`config.mk`:
```
export PLATFORM = ihp-sg13g2
export DESIGN_NAME = id_issue_stage
export DESIGN_NICKNAME = d
export VERILOG_FILES = /design/src/rtl/cpu_pkg.sv /design/src/rtl/instr_decode.sv /design/src/rtl/id_issue_stage.sv
export SDC_FILE = /design/constraint.sdc
export NUM_CORES = 1
export LEC_CHECK = 0
export BUFFER_PORTS_ARGS = -buffer_cell sg13g2_buf_2
export CORE_MARGIN = 25
export CORE_UTILIZATION = 50
export CTS_CLUSTER_DIAMETER = 80
export DETAILED_ROUTE_END_ITERATION = 16
export GPL_ROUTABILITY_DRIVEN = 1
export PLACE_DENSITY = 0.82
export SLEW_MARGIN = 20
export SYNTH_ARGS = -nofsm -noshare
export SYNTH_HDL_FRONTEND = slang
export SYNTH_SLANG_ARGS = --single-unit
```
`constraint.sdc`:
```
create_clock -name clk -period 3.8 [get_ports clk]
set_input_delay 0.57 -clock clk [delete_from_list [all_inputs] [get_ports clk]]
set_output_delay 0.57 -clock clk [all_outputs]
set_load 0.1 [all_outputs]
```
`src/rtl/cpu_pkg.sv`:
```
// Definitions shared across the 16-bit CPU: ALU operation codes, instruction
// opcodes, instruction field layout and the decoded-control bundle.
package cpu_pkg;

    typedef enum logic [3:0] {
        ALU_ADD        = 4'd0,
        ALU_SUB        = 4'd1,
        ALU_EVEN_UPPER = 4'd2,
        ALU_EVEN_LOWER = 4'd3,
        ALU_GTE        = 4'd4,
        ALU_LTZ        = 4'd5,
        ALU_EZ         = 4'd6,
        ALU_EQ         = 4'd7,
        ALU_NE         = 4'd8
    } alu_op_e;

    typedef enum logic [3:0] {
        OPC_ADD  = 4'h0,
        OPC_SUB  = 4'h1,
        OPC_PARU = 4'h2,
        OPC_PARL = 4'h3,
        OPC_BGE  = 4'h4,
        OPC_BLTZ = 4'h5,
        OPC_BEZ  = 4'h6,
        OPC_BEQ  = 4'h7,
        OPC_BNE  = 4'h8,
        OPC_LW   = 4'h9,
        OPC_SW   = 4'hA,
        OPC_ADDI = 4'hB
    } opcode_e;

    // Source of the second ALU operand.
    typedef enum logic [1:0] {
        OP1_REG,
        OP1_ZERO,
        OP1_ZIMM,
        OP1_SIMM
    } op1_sel_e;

    localparam int unsigned INSTR_W = 16;
    localparam int unsigned FIELD_W = 4;
    localparam int unsigned OPC_LSB = 12;
    localparam int unsigned RD_LSB  = 8;
    localparam int unsigned RS_LSB  = 4;
    localparam int unsigned RT_LSB  = 0;

    localparam logic [INSTR_W-1:0] NOP_INSTR = '0;

    typedef struct packed {
        alu_op_e  operation;
        op1_sel_e op1_sel;
        logic     wr_en;
        logic     is_branch;
        logic     is_load;
        logic     is_store;
        logic     uses_rs;
        logic     uses_rt;
        logic     illegal;
    } ctrl_t;

    localparam ctrl_t CTRL_NOP = '0;

    function automatic logic [FIELD_W-1:0] field(input logic [INSTR_W-1:0] instr,
                                                 input int unsigned lsb);
        return instr[lsb +: FIELD_W];
    endfunction

endpackage

```
`src/rtl/instr_decode.sv`:
```
// Combinational opcode decoder: ALU operation, operand sources, register
// usage and control flags for one instruction.
module instr_decode
    import cpu_pkg::*;
(
    input  logic [FIELD_W-1:0] opc,
    output ctrl_t              ctrl
);

    always_comb begin
        ctrl = CTRL_NOP;
        case (opc)
            OPC_ADD: begin
                ctrl.operation = ALU_ADD;
                ctrl.op1_sel   = OP1_REG;
                ctrl.wr_en     = 1'b1;
                ctrl.uses_rs   = 1'b1;
                ctrl.uses_rt   = 1'b1;
            end
            OPC_SUB: begin
                ctrl.operation = ALU_SUB;
                ctrl.op1_sel   = OP1_REG;
                ctrl.wr_en     = 1'b1;
                ctrl.uses_rs   = 1'b1;
                ctrl.uses_rt   = 1'b1;
            end
            OPC_PARU: begin
                ctrl.operation = ALU_EVEN_UPPER;
                ctrl.op1_sel   = OP1_ZERO;
                ctrl.wr_en     = 1'b1;
                ctrl.uses_rs   = 1'b1;
            end
            OPC_PARL: begin
                ctrl.operation = ALU_EVEN_LOWER;
                ctrl.op1_sel   = OP1_ZERO;
                ctrl.wr_en     = 1'b1;
                ctrl.uses_rs   = 1'b1;
            end
            OPC_BGE: begin
                ctrl.operation = ALU_GTE;
                ctrl.op1_sel   = OP1_REG;
                ctrl.is_branch = 1'b1;
                ctrl.uses_rs   = 1'b1;
                ctrl.uses_rt   = 1'b1;
            end
            OPC_BLTZ: begin
                ctrl.operation = ALU_LTZ;
                ctrl.op1_sel   = OP1_ZERO;
                ctrl.is_branch = 1'b1;
                ctrl.uses_rs   = 1'b1;
            end
            OPC_BEZ: begin
                ctrl.operation = ALU_EZ;
                ctrl.op1_sel   = OP1_ZERO;
                ctrl.is_branch = 1'b1;
                ctrl.uses_rs   = 1'b1;
            end
            OPC_BEQ: begin
                ctrl.operation = ALU_EQ;
                ctrl.op1_sel   = OP1_REG;
                ctrl.is_branch = 1'b1;
                ctrl.uses_rs   = 1'b1;
                ctrl.uses_rt   = 1'b1;
            end
            OPC_BNE: begin
                ctrl.operation = ALU_NE;
                ctrl.op1_sel   = OP1_REG;
                ctrl.is_branch = 1'b1;
                ctrl.uses_rs   = 1'b1;
                ctrl.uses_rt   = 1'b1;
            end
            OPC_LW: begin
                ctrl.operation = ALU_ADD;
                ctrl.op1_sel   = OP1_ZIMM;
                ctrl.wr_en     = 1'b1;
                ctrl.is_load   = 1'b1;
                ctrl.uses_rs   = 1'b1;
            end
            OPC_SW: begin
                // Address is rs+0; rt only supplies the store data.
                ctrl.operation = ALU_ADD;
                ctrl.op1_sel   = OP1_ZERO;
                ctrl.is_store  = 1'b1;
                ctrl.uses_rs   = 1'b1;
                ctrl.uses_rt   = 1'b1;
            end
            OPC_ADDI: begin
                ctrl.operation = ALU_ADD;
                ctrl.op1_sel   = OP1_SIMM;
                ctrl.wr_en     = 1'b1;
                ctrl.uses_rs   = 1'b1;
            end
            default: begin
                ctrl.illegal = 1'b1;
            end
        endcase
    end

endmodule

```
`src/rtl/id_issue_stage.sv`:
```
// Decode/issue stage: fetch handshake, operand read with writeback bypass,
// load-use and flush handling, and the ID/EX pipeline register.
module id_issue_stage
    import cpu_pkg::*;
#(
    parameter int XLEN = 16,
    parameter int NREG = 16
) (
    input  logic                    clk,
    input  logic                    rst,
    input  logic                    if_valid,
    input  logic [XLEN-1:0]         if_instr,
    input  logic [XLEN-1:0]         if_pc,
    output logic                    if_ready,
    output logic [$clog2(NREG)-1:0] rf_raddr0,
    output logic [$clog2(NREG)-1:0] rf_raddr1,
    input  logic [XLEN-1:0]         rf_rdata0,
    input  logic [XLEN-1:0]         rf_rdata1,
    input  logic                    wb_we,
    input  logic [$clog2(NREG)-1:0] wb_addr,
    input  logic [XLEN-1:0]         wb_data,
    input  logic                    flush,
    input  logic                    ex_ready,
    output logic                    ex_valid,
    output logic [3:0]              ex_operation,
    output logic [XLEN-1:0]         ex_readData0,
    output logic [XLEN-1:0]         ex_readData1,
    output logic [XLEN-1:0]         ex_store_data,
    output logic [$clog2(NREG)-1:0] ex_rd,
    output logic [$clog2(NREG)-1:0] ex_rs,
    output logic [$clog2(NREG)-1:0] ex_rt,
    output logic                    ex_wr_en,
    output logic                    ex_is_branch,
    output logic                    ex_is_load,
    output logic                    ex_is_store,
    output logic [XLEN-1:0]         ex_branch_target,
    output logic                    illegal,
    output logic [15:0]             stall_count
);

    localparam int AW = $clog2(NREG);

    typedef struct packed {
        logic            valid;
        logic [3:0]      operation;
        logic [XLEN-1:0] data0;
        logic [XLEN-1:0] data1;
        logic [XLEN-1:0] store_data;
        logic [AW-1:0]   rd;
        logic [AW-1:0]   rs;
        logic [AW-1:0]   rt;
        logic            wr_en;
        logic            is_branch;
        logic            is_load;
        logic            is_store;
        logic [XLEN-1:0] target;
    } idex_t;

    ctrl_t               dec;
    logic [FIELD_W-1:0]  opc;
    logic [FIELD_W-1:0]  imm;
    logic [FIELD_W-1:0]  off;
    logic [AW-1:0]       rd;
    logic [AW-1:0]       rs;
    logic [AW-1:0]       rt;
    logic [XLEN-1:0]     op_a;
    logic [XLEN-1:0]     op_b;
    logic [XLEN-1:0]     imm_sext;
    logic [XLEN-1:0]     off_sext;
    logic                hold;
    logic                load_use;
    logic                illegal_set;
    logic                stall_inc;
    logic                idex_en;
    idex_t               idex_q;
    idex_t               idex_d;
    idex_t               issue;

    assign opc = field(if_instr, OPC_LSB);
    assign imm = field(if_instr, RT_LSB);
    assign off = field(if_instr, RD_LSB);
    assign rd  = AW'(field(if_instr, RD_LSB));
    assign rs  = AW'(field(if_instr, RS_LSB));
    assign rt  = AW'(field(if_instr, RT_LSB));

    assign imm_sext = {{(XLEN-FIELD_W){imm[FIELD_W-1]}}, imm};
    assign off_sext = {{(XLEN-FIELD_W){off[FIELD_W-1]}}, off};

    instr_decode u_decode (
        .opc  (opc),
        .ctrl (dec)
    );

    assign rf_raddr0 = rs;
    assign rf_raddr1 = rt;

    // r0 is hard zero; a same-cycle writeback overrides the register file.
    assign op_a = (rs == '0) ? '0 : ((wb_we && wb_addr == rs) ? wb_data : rf_rdata0);
    assign op_b = (rt == '0) ? '0 : ((wb_we && wb_addr == rt) ? wb_data : rf_rdata1);

    assign hold     = idex_q.valid & ~ex_ready;
    assign load_use = if_valid & idex_q.valid & idex_q.is_load & (idex_q.rd != '0)
                    & ((dec.uses_rs & (rs == idex_q.rd)) | (dec.uses_rt & (rt == idex_q.rd)));

    assign if_ready    = ~rst & (flush | (~hold & ~load_use));
    assign illegal_set = if_valid & if_ready & ~flush & dec.illegal;

    always_comb begin
        issue            = '0;
        issue.valid      = 1'b1;
        issue.operation  = dec.operation;
        issue.data0      = dec.uses_rs ? op_a : '0;
        case (dec.op1_sel)
            OP1_REG:  issue.data1 = op_b;
            OP1_ZIMM: issue.data1 = {{(XLEN-FIELD_W){1'b0}}, imm};
            OP1_SIMM: issue.data1 = imm_sext;
            default:  issue.data1 = '0;
        endcase
        issue.store_data = dec.is_store ? op_b : '0;
        issue.rd         = dec.wr_en ? rd : '0;
        issue.rs         = dec.uses_rs ? rs : '0;
        issue.rt         = dec.uses_rt ? rt : '0;
        issue.wr_en      = dec.wr_en;
        issue.is_branch  = dec.is_branch;
        issue.is_load    = dec.is_load;
        issue.is_store   = dec.is_store;
        issue.target     = dec.is_branch ? (if_pc + XLEN'(1) + off_sext) : '0;
    end

    // Priority: flush > EX hold > load-use bubble > issue; illegal issues a bubble.
    always_comb begin
        idex_en   = 1'b1;
        idex_d    = '0;
        stall_inc = 1'b0;
        if (flush) begin
            idex_d = '0;
        end else if (hold) begin
            idex_en = 1'b0;
        end else if (load_use) begin
            stall_inc = 1'b1;
        end else if (if_valid && !dec.illegal) begin
            idex_d = issue;
        end
    end

    always_ff @(posedge clk) begin
        if (rst) begin
            idex_q      <= '0;
            illegal     <= 1'b0;
            stall_count <= '0;
        end else begin
            if (idex_en) begin
                idex_q <= idex_d;
            end
            if (illegal_set) begin
                illegal <= 1'b1;
            end
            if (stall_inc && stall_count != '1) begin
                stall_count <= stall_count + 16'd1;
            end
        end
    end

    assign ex_valid         = idex_q.valid;
    assign ex_operation     = idex_q.operation;
    assign ex_readData0     = idex_q.data0;
    assign ex_readData1     = idex_q.data1;
    assign ex_store_data    = idex_q.store_data;
    assign ex_rd            = idex_q.rd;
    assign ex_rs            = idex_q.rs;
    assign ex_rt            = idex_q.rt;
    assign ex_wr_en         = idex_q.wr_en;
    assign ex_is_branch     = idex_q.is_branch;
    assign ex_is_load       = idex_q.is_load;
    assign ex_is_store      = idex_q.is_store;
    assign ex_branch_target = idex_q.target;

endmodule

```
== Word-level counts from Yosys, hierarchy flattened ==
Index checks and enable logic that the tools add are counted.

* Logic and storage cells: 96
* Register bits after elaboration: 102

* Equality and inequality tests: 18
* Mux-type cells: 28
* Reductions and logical operators: 13
* Bitwise gates (word level): 19
* Add/subtract/negate cells: 3

{| class="wikitable"
|+ Operators by type and width
! operator !! number
|-
| 85-bit two-way mux || 4
|-
| 16-bit two-way mux || 7
|-
| 6-bit one-hot mux with 11 select lines || 1
|-
| 16-bit one-hot mux with 3 select lines || 1
|-
| 16-bit by 1-bit adder with 16-bit output, second input constant || 2
|-
| 16-bit adder || 1
|-
| 4-bit by 3-bit == test with 1-bit output, second input constant || 4
|-
| 4-bit == test || 4
|-
| 4-bit == test, second input constant || 4
|-
| 16-bit inequality test, second input constant || 1
|-
| 1-bit AND || 12
|-
| 4-bit logical NOT || 3
|-
| 1-bit two-way mux || 12
|-
| 4-bit two-way mux || 3
|-
| 12-bit OR reduction || 1
|-
| 6-bit OR reduction || 2
|-
| 4-bit by 2-bit == test with 1-bit output, second input constant || 2
|-
| 1-bit inverter || 5
|-
| 5-bit OR reduction || 1
|-
| 2-bit == test, second input constant || 2
|-
| 4-bit by 1-bit == test with 1-bit output, second input constant || 1
|-
| 1-bit logical AND || 4
|-
| 4-bit nonzero test || 1
|-
| 2-bit logical NOT || 1
|-
| 1-bit bitwise OR || 2
|}

== Logic depth before layout (Yosys ltp) ==
* Word-level depth: 13
* Mapped depth: 11
* Depth with buffers taken out: 6

== By module ==
A second synthesis with hierarchy kept.

* Cell total of the unflattened synthesis: 616
* Area, all modules: 10132.8 sq um

{| class="wikitable"
|+ Modules (own cells, without submodules)
! module !! cells an instance !! area an instance (sq um) !! times used !! sequential area each (sq um)
|-
| id_issue_stage || 592 || 9915.1 || 1 || 4996.9
|-
| instr_decode || 24 || 217.7 || 1 || 0.0
|}

== Least setup slack after synthesis ==
Ideal clock, no wire load.

* Path kind: input port to output port
* Start: input if_instr[13]
* End: output if_ready
* Slack: 1101 ps
* Stages: 8
* Required time: 3230 ps
* Arrival: 2129 ps
* Cell sequence: buf_8 > and2_2 > a221oi_1 > o21ai_1 > buf_4 > and2_1 > nor2b_1 > nor3_1

* Longest elaborated chain between the ends: 10

{| class="wikitable"
|+ Ends and longest elaborated chain
! what !! RTL line !! source
|-
| start: declaration || id_issue_stage.sv:12 || <nowiki>input logic [XLEN-1:0] if_instr,</nowiki>
|-
| 4-bit by 1-bit == test with 1-bit output, or another cell as far along || instr_decode.sv:12 || <nowiki>case (opc)</nowiki>
|-
| 12-bit OR reduction (no source line) or 6-bit OR reduction (tied branches) || -- ||
|-
| 1-bit two-way mux || instr_decode.sv:12 ||
|-
| 1-bit AND || id_issue_stage.sv:103 || <nowiki>& ((dec.uses_rs & (rs == idex_q.rd)) | (dec.uses_rt & (rt == idex_q.rd)));</nowiki>
|-
| 1-bit bitwise OR (*) || id_issue_stage.sv:103 ||
|-
| 1-bit AND (*) || id_issue_stage.sv:103 ||
|-
| 1-bit inverter (*) || id_issue_stage.sv:105 || <nowiki>assign if_ready = ~rst & (flush | (~hold & ~load_use));</nowiki>
|-
| 1-bit AND (*) || id_issue_stage.sv:105 ||
|-
| 1-bit bitwise OR (*) || id_issue_stage.sv:105 ||
|-
| 1-bit AND (*) || id_issue_stage.sv:105 ||
|-
| end: declaration || id_issue_stage.sv:14 || <nowiki>output logic if_ready,</nowiki>
|}

Every way passes the cells marked *; elsewhere a longest branch is shown, timed or not.

== Worst setup path in the final report ==
Same ends and word-level chain as after synthesis.

==> results.cfg <==
[status]
status = finished with violations
violations = fanout limit

[timing]
setup_tns_ps = 0
slew_headroom = 0.760
setup_viol = 0
tightest_slew_ps = 603
drv_fanout = 1
period_needed_ps = 2470
drv_slew = 0
final.setup_skew_ps = 6.23
hold_viol_final = 0
setup_slack_ps = 1330
fmax_mhz = 404
fin_crit_sh = 0.651
whs_ps = 280
rsz0062_at_grt = false

[route]
ant_nets = 0
via_per_inst = 5.52
firstDrtPassIters = 4
wl_um = 26700
wire_per_inst_um = 27.6
drt_iter0_markers = 331
vias = 5337
drc = 0

[place]
place_ws_ps = 1330
gp_congestion = 0.612
io_buffers = 200
dp_hpwl_um = 22200

[setup_path]
critPathMaxFanout = 8
critPathCaptureType = primary output
critPathLaunchType = input port
required_ps = 3230
crit_arrival_ps = 1900
critical_path_class = in -> out

[clock_tree]
clockBufferDepth = 2
holdBufCountCts = 0
clk_pin_slew_ps = 30
cts_tree = done
cts_resized = 0
numCtsBuffers = 17
cts_setup_buffers = 0
cts_num_sinks = 102
cts-root-buf = buf_8
htree_levels = 4
clk_latency_ps = 290

[pwr]
p_leak_nw = 484
cellPowerDensity_nw_per_um2 = 199
peakVddDrop_mv = 2.89

[finish]
final_common_cell = buf_2
fin_util = 0.676
seq_area_um2 = 5000
multi_input_area_um2 = 4780
layout-drive-gt1-share = 0.229
diodes = 0
area_growth_pct = 30.6
nNetsFinal = 1048
final_cell_mix = buf_2, dfrbpq_1, tiehi, nand2_1, o21ai_1
nFillCells = 1010

[yosys]
ys.warnings.count = 1
ys_seq_area_frac = 0.481
synthCells = 643
netlist_area_um2 = 10400
synth.top_cells.by_area = dfrbpq_1, nand2_1, o21ai_1
yosysTopAreaCell = dfrbpq_1
synth_top_area_frac = 0.481
synth_seq_cells = 102
avgSynthCellArea_um2 = 16.2
synthDistinctLibCells = 35
synth_top_flop_cell = dfrbpq_1

[min_path]
hp-class = reg -> reg

[job]
drv_cap = 0

[global_routing]
grt-ovfl-total = 0
antenna_found_initial = 0
grt_max_degree = 17
grt_pass1_wl_um = 39200
grtUsageTotal = 0.0931
first_global_vias = 5473

[floorplanning]
die_w_um = 194
dieArea_um2 = 37700
tap_cells = 0
core_um2 = 20100
ios = 201
num_rows = 37
die_h_um = 194
start_util = 0.518
[metal layers]
layer   part of all wire  GRT usage  vias up  wire [um]
Metal5                 0          0        -          0
Metal1                 -          -     2861          -
Metal4             0.017    0.00191        0        446
Metal3              0.44      0.147       69      11700
Metal2              0.54      0.233     2407      14500
[cell usage after synthesis (6+ instances only)]
| cell | count |
|---|---|
| a21oi_1 | 49 |
| a221oi_1 | 18 |
| a22oi_1 | 15 |
| and2_1 | 16 |
| buf_1 | 40 |
| buf_4 | 6 |
| dfrbpq_1 | 102 |
| inv_1 | 13 |
| mux2_1 | 24 |
| nand2_1 | 83 |
| nand3_1 | 18 |
| nand4_1 | 16 |
| nor2_1 | 38 |
| nor2b_1 | 26 |
| nor3_1 | 25 |
| nor4_1 | 6 |
| o21ai_1 | 65 |
| or3_1 | 9 |
| xnor2_1 | 24 |
| xor2_1 | 16 |
[power by group]
part           internal (W)  switching, W
combinational     0.0000814      0.000171
clock              0.000637      0.000330
sequential          0.00147    0.00000583
total               0.00219      0.000506
[cell families after synthesis]
logic type / count (synthesis) / share of synthesized area
compound gates: 153 / 0.148
xor+xnor: 40 / 0.0559
buf+inv: 68 / 0.0587
flops: 102 / 0.481
mux: 24 / 0.0419
other cells: 1 / 0.000698
simple gates: 255 / 0.214
[critical path, stage by stage]
cell and delay (ps):
buf_2 60, buf_1 150, and2_2 160, a221oi_1 70, o21ai_1 200, buf_1 190, and2_1 140, nor2b_1 110
nor3_1 50, buf_2 210
[worst paths after layout]
check	startpoint	end	slack [ps]	cells after the start
setup / recovery	if_instr[13]	if_ready	1330	10
hold / removal	illegal	illegal	280	2
setup reg to reg	ex_rd[2]	ex_branch_target[11]	1960	8
hold reg to reg	illegal	illegal	280	2
[sequential cells by signal, summed over array words and instances (netlist names), 4 cells and up]
| name | flops |
|---|---|
| ex_branch_target | 16 |
| ex_operation | 4 |
| ex_rd | 4 |
| ex_readData0 | 16 |
| ex_readData1 | 16 |
| ex_rs | 4 |
| ex_rt | 4 |
| ex_store_data | 16 |
| stall_count | 16 |
[through the flow]
step | total power (W) | area (um^2) | cells
2_1_floorplan | 0.00166 | 11100 | 744
5_1_grt | 0.00277 | 13600 | 966
3_5_place_dp | 0.00174 | 12800 | 939
4_1_cts | 0.00271 | 13600 | 966
6_report | 0.00270 | 13600 | 966
3_3_place_gp | 0.00174 | 12800 | 939
[final cells by class]
| type | instances | share of cell area |
|---|---|---|
| sequential | 102 | 0.368 |
| multi-input combinational | 472 | 0.352 |
| timing repair buffer | 250 | 0.160 |
| clock buffer | 17 | 0.0552 |
| tie | 102 | 0.0546 |
| inverter | 13 | 0.00522 |
| clock inverter | 10 | 0.00401 |
Note: power is estimated with default switching activity, not from simulation.
